### config.mk
export PLATFORM = ihp-sg13g2
export DESIGN_NAME = traffic_light_controller_param
export DESIGN_NICKNAME = d
export VERILOG_FILES = /design/src/rtl/traffic_light_controller_param.sv
export SDC_FILE = /design/constraint.sdc
export NUM_CORES = 1
export LEC_CHECK = 0
export BUFFER_PORTS_ARGS = -buffer_cell sg13g2_buf_4
export CORE_AREA = 20 20 83 86
export DETAILED_ROUTE_END_ITERATION = 10
export DIE_AREA = 0 0 103 106
export GPL_ROUTABILITY_DRIVEN = 1
export PLACE_DENSITY = 0.65
export SLEW_MARGIN = 0
export SYNTH_ARGS = -nofsm -noshare
export SYNTH_HDL_FRONTEND = slang
export SYNTH_SLANG_ARGS = --single-unit
### constraint.sdc
create_clock -name clk -period 1.3 [get_ports clk]
set_input_delay 0 -clock clk [delete_from_list [all_inputs] [get_ports clk]]
set_output_delay 0 -clock clk [all_outputs]
set_load 0.02 [all_outputs]
### src/rtl/traffic_light_controller_param.sv
// Two-road intersection controller: main/side signal heads, latched pedestrian walk phase,
// tick prescaler for phase timing and a flashing-amber override.
module traffic_light_controller_param #(
    parameter int PRESCALE      = 1,
    parameter int GREEN_TICKS   = 5,
    parameter int YELLOW_TICKS  = 3,
    parameter int ALL_RED_TICKS = 1,
    parameter int PED_TICKS     = 4,
    parameter int CNT_W         = 8
) (
    input  logic       clk,
    input  logic       rst_n,
    input  logic       ped_req,
    input  logic       flash_mode,
    output logic [2:0] main_light,
    output logic [2:0] side_light,
    output logic       ped_walk,
    output logic       ped_pending,
    output logic [2:0] phase
);

    localparam int PRE_W = (PRESCALE > 1) ? $clog2(PRESCALE) : 1;

    localparam logic [2:0] LAMP_RED    = 3'b100;
    localparam logic [2:0] LAMP_GREEN  = 3'b010;
    localparam logic [2:0] LAMP_YELLOW = 3'b001;
    localparam logic [2:0] LAMP_DARK   = 3'b000;

    typedef enum logic [2:0] {
        S_MG   = 3'd0,
        S_MY   = 3'd1,
        S_AR_A = 3'd2,
        S_PW   = 3'd3,
        S_SG   = 3'd4,
        S_AR_B = 3'd5,
        S_SY   = 3'd6,
        S_FL   = 3'd7
    } state_t;

    state_t            state_q, state_d;
    state_t            succ_state;
    logic [CNT_W-1:0]  cnt_q, cnt_d;
    logic [CNT_W-1:0]  dur_m1;
    logic [PRE_W-1:0]  pre_q, pre_d;
    logic              blink_q, blink_d;
    logic              pend_q, pend_d;
    logic              tick;
    logic              phase_done;

    // Free-running prescaler; only reset ever clears it.
    assign tick  = (pre_q == PRE_W'(PRESCALE - 1));
    assign pre_d = tick ? '0 : pre_q + 1'b1;

    always_comb begin
        dur_m1 = '0;
        case (state_q)
            S_MG, S_SG:     dur_m1 = CNT_W'(GREEN_TICKS - 1);
            S_MY, S_SY:     dur_m1 = CNT_W'(YELLOW_TICKS - 1);
            S_AR_A, S_AR_B: dur_m1 = CNT_W'(ALL_RED_TICKS - 1);
            S_PW:           dur_m1 = CNT_W'(PED_TICKS - 1);
            default:        dur_m1 = '0;
        endcase
    end

    assign phase_done = (cnt_q == dur_m1);

    // The walk phase is inserted only if a request was already latched when AR_A expires.
    always_comb begin
        succ_state = S_AR_B;
        case (state_q)
            S_MG:    succ_state = S_MY;
            S_MY:    succ_state = S_AR_A;
            S_AR_A:  succ_state = pend_q ? S_PW : S_SG;
            S_PW:    succ_state = S_SG;
            S_SG:    succ_state = S_SY;
            S_SY:    succ_state = S_AR_B;
            S_AR_B:  succ_state = S_MG;
            default: succ_state = S_AR_B;
        endcase
    end

    always_ff @(posedge clk or negedge rst_n) begin
        if (!rst_n) begin
            state_q <= S_AR_B;
            cnt_q   <= '0;
            pre_q   <= '0;
            blink_q <= 1'b0;
            pend_q  <= 1'b0;
        end else begin
            state_q <= state_d;
            cnt_q   <= cnt_d;
            pre_q   <= pre_d;
            blink_q <= blink_d;
            pend_q  <= pend_d;
        end
    end

    always_comb begin
        state_d = state_q;
        cnt_d   = cnt_q;
        blink_d = blink_q;
        if (state_q != S_FL && flash_mode) begin
            state_d = S_FL;
            cnt_d   = '0;
            blink_d = 1'b0;
        end else begin
            case (state_q)
                S_FL: begin
                    if (!flash_mode) begin
                        state_d = S_AR_B;
                        cnt_d   = '0;
                    end else if (tick) begin
                        blink_d = ~blink_q;
                    end
                end
                S_MG, S_MY, S_AR_A, S_PW, S_SG, S_AR_B, S_SY: begin
                    if (tick) begin
                        if (phase_done) begin
                            state_d = succ_state;
                            cnt_d   = '0;
                        end else begin
                            cnt_d = cnt_q + 1'b1;
                        end
                    end
                end
                default: begin
                    state_d = S_AR_B;
                    cnt_d   = '0;
                end
            endcase
        end
    end

    // Requests are dropped while walking, on the walk entry edge and throughout flashing.
    always_comb begin
        pend_d = pend_q;
        if (state_d == S_FL) begin
            pend_d = 1'b0;
        end else if (state_q == S_FL) begin
            pend_d = pend_q;
        end else if (state_d == S_PW && state_q != S_PW) begin
            pend_d = 1'b0;
        end else if (ped_req && state_q != S_PW) begin
            pend_d = 1'b1;
        end
    end

    always_comb begin
        main_light = LAMP_RED;
        side_light = LAMP_RED;
        ped_walk   = 1'b0;
        case (state_q)
            S_MG:    main_light = LAMP_GREEN;
            S_MY:    main_light = LAMP_YELLOW;
            S_PW:    ped_walk   = 1'b1;
            S_SG:    side_light = LAMP_GREEN;
            S_SY:    side_light = LAMP_YELLOW;
            S_FL: begin
                main_light = blink_q ? LAMP_YELLOW : LAMP_DARK;
                side_light = blink_q ? LAMP_RED : LAMP_DARK;
            end
            default: begin
                main_light = LAMP_RED;
                side_light = LAMP_RED;
            end
        endcase
    end

    assign ped_pending = pend_q;
    assign phase       = state_q;

endmodule
# After elaboration in Yosys (flattened, before gate mapping)
# Cells that the tools add are included.
word_totals:
  regBits: 14
  latch_bits: 0
  ram_bits: 0
  romBits: 0
  input_bits: 4
  wordCells: 64
  n_memories: 0
op_classes:
  add_sub_neg: 2
  n_mul: 0
  n_div: 0
  order_cmp: 0
  n_eq_ne: 16
  shifts: 0
  muxes: 27
  n_bitwise: 1
  n_reduce_logical: 13
ops:
  columns: ["cell", "count"]
  rows:
  - ["8-bit two-way mux", 4]
  - ["3-bit case mux with 3 select lines", 3]
  - ["3-bit two-way mux", 6]
  - ["3-bit case mux with 6 select lines", 1]
  - ["8-bit case mux with 2 select lines", 1]
  - ["3-bit equality test (second input constant)", 5]
  - ["1-bit two-way mux", 11]
  - ["3-bit by 2-bit equality test with 1-bit output (second input constant)", 3]
  - ["3-bit inequality test (second input constant)", 3]
  - ["8-bit by 1-bit adder with 8-bit output (second input constant)", 1]
  - ["8-bit equality test", 1]
  - ["7-bit OR reduction", 1]
  - ["3-bit case mux with 2 select lines", 1]
  - ["2-bit AND reduction", 2]
  - ["2-bit nonzero test", 2]
  - ["2-bit OR reduction", 2]
  - ["3-bit by 1-bit equality test with 1-bit output (second input constant)", 1]
  - ["1-bit logical AND", 3]
  - ["3-bit logical NOT", 1]
  - ["3-bit by 2-bit inequality test with 1-bit output (second input constant)", 1]
  - ["3-bit AND reduction", 1]
  - ["3-bit nonzero test", 1]
  - ["2-bit by 1-bit inequality test with 1-bit output (second input constant)", 1]
  - ["2-bit inequality test (second input constant)", 1]
  - ["other kinds (2)", 2]

# Depth between registers and ports, before layout
# Gate-level depths: netlist (run 1).
depth:
  depth_word: 13
  mapped_depth: 7
  depth_no_buf: 5

# Worst setup path before layout (run 1)
# Ideal clock, no wire load.
synth_path:
  path_kind: "register -> register"
  start: "register state_q[1] (netlist: phase[1])"
  end: "register state_q[2] (netlist: phase[2])"
  arrival_ns: 1.039
  t_required_ns: 1.162
  setup_slack_ns: 0.123
  path_stages_with_launch: 7
  path_buffers: 1
  period_less_slack_ns: 1.177
  path_cell_list: "dfrbpq_1 buf_16 nor2b_2 mux2_2 xnor2_1 nand3_1 a221oi_1"
synth_between:
  elab_chain_cells: 8
synth_rtl:
  columns: ["element", "line_no", "rtl"]
  rows:
  - ["start: declaration", "40", "state_t state_q, state_d;"]
  - ["start signal: assignment", "90", "state_q <= state_d;"]
  - ["3-bit by 1-bit equality test with 1-bit output, or another cell as far along", "56, 70, 107", null]
  - ["2-bit OR reduction", "56", "case (state_q)"]
  - ["3-bit case mux with 3 select lines", "56", null]
  - ["8-bit equality test", "65", "assign phase_done = (cnt_q == dur_m1);"]
  - ["3-bit two-way mux", "118", "if (phase_done) begin"]
  - ["3-bit two-way mux", "117", "if (tick) begin"]
  - ["3-bit case mux with 2 select lines", "107", "case (state_q)"]
  - ["3-bit two-way mux (*)", "102", "if (state_q != S_FL && flash_mode) begin"]
# Mark *: on every way between the ends. The rest lies on a longest branch, timed or not.
# A chain may end at the register's enable or synchronous reset.

# Worst setup path after layout (run 1)
# Same ends and word-level chain as after synthesis.

==> results of run 1 <==
critical path, delay by kind of cell (launching register included):
kind / cells / cell delay, ps
flops: 1 / 240
xor+xnor: 1 / 150
simple gates: 2 / 360
compound gates: 1 / 200
mux: 1 / 170
kinds of logic (layout without fill, tap and decap cells):
logic type / Yosys count / count (layout)
xor+xnor: 7 / 7
simple gates: 48 / 48
buf+inv: 13 / 37
compound gates: 24 / 24
mux: 1 / 1
flops: 13 / 13
what timing repair did:
action	4_1_cts	5_1_grt
gates resized for setup	0	1
endpoints found under the hold margin	3	3
setup buffers	0	3
hold buffers	1	1
setup endpoints to repair	0	1
worst max-delay path by stage:
stage	cells past startpoint	to
after global placement	7	cnt_q[1]
after floorplan	6	phase[2]
after detailed placement	5	phase[2]
after global routing	5	phase[2]
after CTS	5	phase[2]
final	5	phase[2]
routing by layer:
| metal | GRT usage [%] | part of all wire [%] | up-vias | wire (µm) |
|---|---|---|---|---|
| Metal1 | - | - | 429 | - |
| Metal4 | 0.138 | 2.7 | 0 | 90 |
| Metal2 | 12.5 | 59 | 408 | 1950 |
| Metal3 | 5.69 | 38 | 22 | 1270 |
| Metal5 | 0 | 0 | - | 0 |
through the flow:
step                      hold WS [ps]  area (µm²)  util, %  TNS, ps  power, mW
final                             1.31        1840     48.8        0       1.72
after global routing              6.86        1840     48.8     -123       1.81
after CTS                         8.86        1800     47.6        0       1.65
after detailed placement           175        1750     46.3        0       1.52
after global placement             171        1750     46.3        0       1.50
after floorplan                   58.7        1630        -        0       1.34
flip-flops by register name, indices dropped and copies added, names as in the netlist:
name         flops
ped_pending      1
blink_q          1
cnt_q            8
phase            3
where the power goes:
| group | internal, mW | switching [mW] |
|---|---|---|
| registers | 0.637 | 0.0776 |
| clock network | 0.0491 | 0.0916 |
| logic | 0.385 | 0.480 |
synth_stat cells, drive strengths merged:
master  instances
dfrbpq         13
nand2          11
o21ai          11
a21oi           9
inv             7
buf             6
nand4           5
nor3            5
nand3b          4
nor2            4
nor2b           4
xnor2           4
and2            3
nand2b          3
nand3           3
xor2            3
a221oi          2
nor4            2
a21o            1
a22oi           1
and3            1
and4            1
mux2            1
or2             1
or3             1
area by class of cell:
| type | count | area, µm² | area share (%) |
|---|---|---|---|
| Sequential cell | 13 | 639 | 34.7 |
| Clock buffer | 3 | 27.2 | 1.48 |
| Multi-Input combinational cell | 80 | 816 | 44.4 |
| Inverter | 7 | 39.9 | 2.17 |
| Timing Repair Buffer | 26 | 312 | 17.0 |
| Clock inverter | 1 | 5.44 | 0.296 |
==> results.py, run 1 <==
metrics = {
    "floorplan": {
        "die_area_um2": 10900,
        "die_w_um": 103,
        "core_area_um2": 3770,
        "start_util_pct": 43.1,
        "chipHeight_um": 106,
        "tap_cells": 0,
        "rows": 16,
        "num_io_pins": 15,
    },
    "critical_path": {
        "start_kind": "flop",
        "path_cells": "nor2b_2 > mux2_2 > xnor2_1 > nand3_1 > a221oi_1",
        "r2r_start": "phase[1]",
        "reg2reg_to": "phase[2]",
        "r2r_cells": 5,
        "critical_path_arrival_ps": 1310,
        "cp-startpoint": "phase[1]",
        "path_class": "flop to flop",
        "required_ps": 1340,
        "r2r_slack_ps": 30,
        "crit_path_end_kind": "flop",
        "cp_slowest_cell": "dfrbpq_1",
        "path_max_fanout": 7,
        "max_stage_delay_ps": 240,
    },
    "clock_network": {
        "cts_sinks": 13,
        "root_buffer": "buf_2",
        "cts_tree": "built",
        "ctsHtreeMaxLevel": 1,
        "numCtsBuffers": 3,
        "path_clk_slew_ps": 90,
        "clk_latency_ps": 180,
        "clk_path_buf_depth": 2,
    },
    "drt": {
        "detail-route-antenna-nets": 0,
        "vias": 859,
        "wirelength_um": 3310,
        "post_drt_wl_per_cell_um": 25.5,
        "drcViolationCount": 0,
        "via_per_inst": 6.61,
        "first_pass_iters": 4,
        "drt_iter0_markers": 46,
    },
    "logic_synthesis": {
        "syn_area_um2": 1630,
        "muxShareOfSynthArea_pct": 1.23,
        "ys_seq_area_share_pct": 39.1,
        "synth-simple-area-share_pct": 28.3,
        "yosysWarningCount": 1,
        "synth_seq_cells": 13,
        "yosys-top-cells-area": "dfrbpq_1, o21ai_1, buf_16",
        "yosys.area.top_type": "dfrbpq_1",
        "synth_comb_area_leader": "simple AND/OR/NAND/NOR gates",
        "syn_avg_cell_area_um2": 15.4,
        "synth_cell_types": 30,
        "synth_top_area_share_pct": 39.1,
        "synth_compound_gate_area_share_pct": 14.4,
        "synth_xor_area_share_pct": 6.24,
        "syn_nets": 110,
        "syn_inst": 106,
    },
    "timing": {
        "skew_ps": 8.68,
        "slew_headroom_pct": 90.1,
        "drv_fanout": 0,
        "setup_viol": 0,
        "worst_pin_slew_ps": 248,
        "finalCriticalPeriod_ps": 1270,
        "fin_crit_sh_pct": 98.0,
        "max_freq_mhz": 785,
        "slew_viol_final": 0,
        "final_hold_viol_count": 0,
        "fin_ws_ps": 26.4,
    },
    "global_routing": {
        "grt_pass1_vias": 806,
        "grt_usage_pct": 4.32,
        "grt_pass1_wl_um": 5200,
        "antenna_found_initial": 0,
        "grt_overflow_total": 0,
        "grt_max_degree": 9,
    },
    "place": {
        "post-place-ws_ps": 96.2,
        "gp_congestion": 0.453,
        "placed_cells": 121,
        "dp_hpwl_um": 2390,
        "port-buffer-count": 14,
    },
    "finish": {
        "layout_common_cells": "buf_4, dfrbpq_1, nand2_1, o21ai_1, a21oi_1",
        "nNetsFinal": 135,
        "fin_cells": 130,
        "final.fill_count": 232,
        "drive_gt1_share_pct": 19.2,
        "areaGrowthSynthToFinish_pct": 13.0,
        "antenna_cells": 0,
        "final_common_cell": "buf_4",
    },
    "power": {
        "irDropWorstVdd_mv": 4.50,
        "cellPowerDensity_nw_per_um2": 936,
        "leakage_nw": 129,
    },
    "min_path": {
        "hold_path_depth": 3,
        "hold_path_class": "input pin to flop",
        "whs_endpoint": "ped_pending",
        "worstHoldStart": "ped_req",
    },
    "outcome": {
        "status": "completed",
    },
    "run": {
        "maxCapViolations": 0,
    },
}
(Power assumes the default switching activity.)
==> run 2: changes to the inputs <==
MAX_ROUTING_LAYER = Metal4   (was default)
clock period = 1.5 ns   (was 1.3 ns; I/O delays follow)
==> results.py, run 2 (synthesis results as in run 1) <==
metrics = {
    "clock_network": {
        "numCtsBuffers": 3,
        "cts_sinks": 13,
        "post_cts_resized": 0,
        "path_clk_slew_ps": 80,
        "clk_latency_ps": 170,
        "cts_tree": "built",
        "clk_path_buf_depth": 2,
        "cts_setup_buffers": 0,
        "ctsHtreeMaxLevel": 1,
        "root_buffer": "buf_2",
    },
    "timing": {
        "slew_viol_final": 0,
        "setup_viol": 0,
        "finalCriticalPeriod_ps": 1260,
        "worst_pin_slew_ps": 232,
        "max_freq_mhz": 792,
        "rsz0062_at_grt": "no",
        "setup_tns_ps": 0,
        "drv_fanout": 0,
        "fin_crit_sh_pct": 84.2,
        "skew_ps": 3.72,
        "slew_headroom_pct": 90.7,
        "fin_ws_ps": 237,
        "final_hold_viol_count": 0,
    },
    "drt": {
        "route.metal4.wl_um": 62,
        "via_per_inst": 6.24,
        "post_drt_wl_per_cell_um": 24.4,
        "drcViolationCount": 0,
        "detail-route-antenna-nets": 0,
        "drt_iter0_markers": 18,
        "first_pass_iters": 4,
        "wirelength_um": 3050,
        "metal3_length_um": 1220,
        "vias": 780,
        "drt-metal2-wl_um": 1770,
    },
    "global_routing": {
        "grt_max_degree": 9,
        "grt_overflow_total": 0,
        "grt_pass1_wl_um": 4830,
        "grt_pass1_vias": 761,
        "antenna_found_initial": 0,
        "grt_usage_pct": 5.68,
    },
    "finish": {
        "areaGrowthSynthToFinish_pct": 9.92,
        "largest_reg_flops": 8,
        "nNetsFinal": 130,
        "layout_common_cells": "buf_4, dfrbpq_1, nand2_1, o21ai_1, a21oi_1",
        "top_register": "cnt_q",
        "drive_gt1_share_pct": 17.6,
        "final_common_cell": "buf_4",
        "final.fill_count": 235,
        "multi_input_area_um2": 816,
        "regArea_um2": 637,
        "antenna_cells": 0,
    },
    "critical_path": {
        "cp_slowest_cell": "dfrbpq_1",
        "critical_path_arrival_ps": 1310,
        "start_kind": "flop",
        "required_ps": 1540,
        "max_stage_delay_ps": 230,
        "path_class": "flop to flop",
        "crit_path_end_kind": "flop",
        "r2r_cells": 6,
        "path_cells": "buf_1 > nand2b_1 > xnor2_1 > nor3_2 > nand3_1 > a221oi_1",
        "path_max_fanout": 8,
    },
    "place": {
        "gp_congestion": 0.565,
        "port-buffer-count": 14,
        "post-place-ws_ps": 281,
        "dp_hpwl_um": 2280,
    },
    "power": {
        "leakage_nw": 131,
        "switching_power_mw": 0.527,
        "p_comb_share_pct": 49.1,
        "sequentialPowerShare_pct": 42.8,
        "p_sw_share_pct": 36.9,
        "irDropWorstVdd_mv": 5.68,
        "internal_power_mw": 0.900,
        "total_power_mw": 1.43,
        "clockPowerShare_pct": 8.1,
        "cellPowerDensity_nw_per_um2": 797,
    },
    "floorplan": {
        "core_area_um2": 3770,
        "start_util_pct": 43.1,
        "die_area_um2": 10900,
        "chipHeight_um": 106,
        "tap_cells": 0,
        "num_io_pins": 15,
        "rows": 16,
        "die_w_um": 103,
    },
    "min_path": {
        "hold_path_depth": 3,
        "hold_path_class": "input pin to flop",
    },
    "run": {
        "maxCapViolations": 0,
    },
    "outcome": {
        "status": "completed",
    },
}
==> run 2: worst paths after layout <==
path	from	to	slack [ps]
min in group asynchronous	rst_n	blink_q	20
max	phase[1]	phase[2]	240
min	ped_req	ped_pending	8
max reg2reg	phase[1]	phase[2]	240
max in group asynchronous	rst_n	cnt_q[1]	1180
min reg2reg	cnt_q[7]	cnt_q[7]	320
==> run 2: per-layer routing <==
metal	track usage, %	share of wire (%)
Metal4	0	2.0
Metal3	5.40	40
Metal2	11.8	58
Metal5	-	0
==> run 2: power by group through the flow <==
| stage | Clock (mW) | Combinational [mW] | Sequential, mW |
|---|---|---|---|
| finish | 0.116 | 0.700 | 0.610 |
| global placement | 0 | 0.684 | 0.616 |
| detailed placement | 0 | 0.693 | 0.619 |
| CTS | 0.120 | 0.700 | 0.610 |
| floorplan | 0 | 0.557 | 0.605 |
| global route | 0.128 | 0.762 | 0.618 |
==> run 2: metrics by stage <==
| stage | area [µm²] | cells | hold slack (ps) | utilization [%] |
|---|---|---|---|---|
| after floorplan | 1630 | 106 | 58.7 | - |
| after global placement | 1740 | 120 | 176 | 46.1 |
| after detailed placement | 1740 | 120 | 176 | 46.1 |
| after CTS | 1790 | 125 | 3.49 | 47.4 |
| after global routing | 1790 | 125 | 5.65 | 47.4 |
| final | 1790 | 125 | 7.52 | 47.4 |
==> run 2: layout make-up <==
type	count	share of cell area, %
Clock buffer	3	1.52
Clock inverter	1	0.304
Inverter	7	2.23
Multi-Input combinational cell	80	45.6
Sequential cell	13	35.6
Timing Repair Buffer	21	14.7
==> run 2: timing repair <==
action / 4_1_cts / 5_1_grt
endpoints found under the hold margin: 3 / 0
endpoints found under the setup margin: 0 / 0
hold buffers: 1 / 0
==> run 2: critical path: cells and delay by family (launching register included) <==
| family | cells | cell delay, ps |
|---|---|---|
| buffers and inverters | 1 | 160 |
| xor gates and xnor gates | 1 | 130 |
| AOI/OAI and AO/OA | 1 | 160 |
| and+or+nand+nor | 3 | 450 |
| DFF | 1 | 230 |
==> run 3: changes to the inputs <==
clock period = 1.3 ns   (was 1.5 ns; I/O delays follow)
==> results.py, run 3 (synthesis results as in run 1) <==
metrics = {
    "place": {
        "dp_hpwl_um": 2390,
        "gp_congestion": 0.553,
        "port-buffer-count": 14,
        "post-place-ws_ps": 96.2,
        "dpl_cell_area_um2": 1750,
    },
    "finish": {
        "largest_reg_flops": 8,
        "layout_common_cells": "buf_4, dfrbpq_1, nand2_1, o21ai_1, a21oi_1",
        "top_register": "cnt_q",
        "final_core_util_pct": 48.8,
        "areaGrowthSynthToFinish_pct": 13.0,
        "antenna_cells": 0,
        "drive_gt1_share_pct": 19.2,
        "stdcell_area_um2": 1840,
        "final_common_cell": "buf_4",
        "nNetsFinal": 135,
    },
    "floorplan": {
        "start_util_pct": 43.1,
        "core_area_um2": 3770,
        "die_area_um2": 10900,
        "rows": 16,
        "num_io_pins": 15,
        "tap_cells": 0,
        "chipHeight_um": 106,
        "die_w_um": 103,
    },
    "timing": {
        "final_hold_viol_count": 0,
        "slew_headroom_pct": 90.1,
        "finalCriticalPeriod_ps": 1260,
        "drv_fanout": 0,
        "fin_crit_sh_pct": 97.0,
        "worst_pin_slew_ps": 247,
        "skew_ps": 6.43,
        "setup_viol": 0,
        "slew_viol_final": 0,
        "max_freq_mhz": 793,
        "fin_ws_ps": 38.4,
    },
    "power": {
        "irDropWorstVdd_mv": 4.51,
        "leakage_nw": 129,
        "cellPowerDensity_nw_per_um2": 935,
        "total_power_mw": 1.72,
    },
    "global_routing": {
        "grt_usage_pct": 6.08,
        "grt_pass1_vias": 816,
        "grt_pass1_wl_um": 5190,
        "antenna_found_initial": 0,
        "grt_overflow_total": 0,
        "grt_max_degree": 9,
    },
    "drt": {
        "vias": 854,
        "drt-metal2-wl_um": 1990,
        "first_pass_iters": 4,
        "via_per_inst": 6.57,
        "metal3_length_um": 1260,
        "post_drt_wl_per_cell_um": 25.6,
        "route.metal4.wl_um": 81,
        "wirelength_um": 3330,
        "drcViolationCount": 0,
        "detail-route-antenna-nets": 0,
        "drt_iter0_markers": 36,
    },
    "clock_network": {
        "path_clk_slew_ps": 80,
        "root_buffer": "buf_2",
        "cts_tree": "built",
        "ctsHtreeMaxLevel": 1,
        "clk_path_buf_depth": 2,
        "clk_latency_ps": 180,
        "numCtsBuffers": 3,
        "cts_sinks": 13,
    },
    "critical_path": {
        "r2r_start": "phase[0]",
        "crit_path_end": "phase[2]",
        "critical_path_arrival_ps": 1300,
        "crit_path_end_kind": "flop",
        "required_ps": 1340,
        "cp-startpoint": "phase[0]",
        "path_class": "flop to flop",
        "r2r_cells": 5,
        "start_kind": "flop",
        "path_max_fanout": 8,
        "r2r_slack_ps": 40,
        "reg2reg_to": "phase[2]",
    },
    "run": {
        "maxCapViolations": 0,
    },
    "outcome": {
        "status": "completed",
    },
    "min_path": {
        "hold_path_class": "input pin to flop",
    },
}
-- run 3: changes by cell type in the layout (fill, tap and decap cells not counted), sizes merged --
cell	change
buf	+4
dlygate4sd3	+1
-- run 3: critical path: stages (launching register included) --
cell,delay [ps]
dfrbpq_1,280
nand3b_1,180
xnor2_1,160
nor3_2,150
nand3_1,140
a221oi_1,200
-- run 3: repair_timing --
item / in CTS / in global routing
setup endpoints to repair: 0 / 1
hold buffers: 1 / 1
setup buffers: 0 / 3
gates resized for setup: 0 / 1
endpoints found under the hold margin: 3 / 3
-- run 3: report_power, final --
| part | internal, mW | switching, mW |
|---|---|---|
| Combinational | 0.385 | 0.481 |
| Sequential | 0.638 | 0.0763 |
| Clock | 0.0490 | 0.0905 |
-- run 3: layer usage --
metal,global-route usage (%),share of wire (%)
Metal2,12.6,60
Metal3,5.66,38
Metal4,0.138,2.4
Metal5,-,0
-- run 3: area by class of cell --
cell class,count,area (µm²)
clock buffer,3,27.2
clock inverter,1,5.44
fill,232,1930
inverter,7,39.9
multi-input combinational,80,816
sequential,13,639
timing repair buffer,26,312
-- run 3: per-stage QoR --
stage / cells / setup TNS, ps / hold WS, ps
global placement: 121 / 0 / 171
CTS: 126 / 0 / 8.86
global route: 130 / -124 / 6.86
finish: 130 / 0 / 3.54
floorplan: 106 / 0 / 58.7
detailed placement: 121 / 0 / 175
-- run 3: how the worst min path moves through the flow --
stage               start          end  cells past startpoint
2_1_floorplan  flash_mode  ped_pending                      1
3_3_place_gp   flash_mode     phase[0]                      2
3_5_place_dp   flash_mode     phase[0]                      2
4_1_cts             rst_n      blink_q                      1
5_1_grt           ped_req  ped_pending                      3
6_report          ped_req  ped_pending                      3
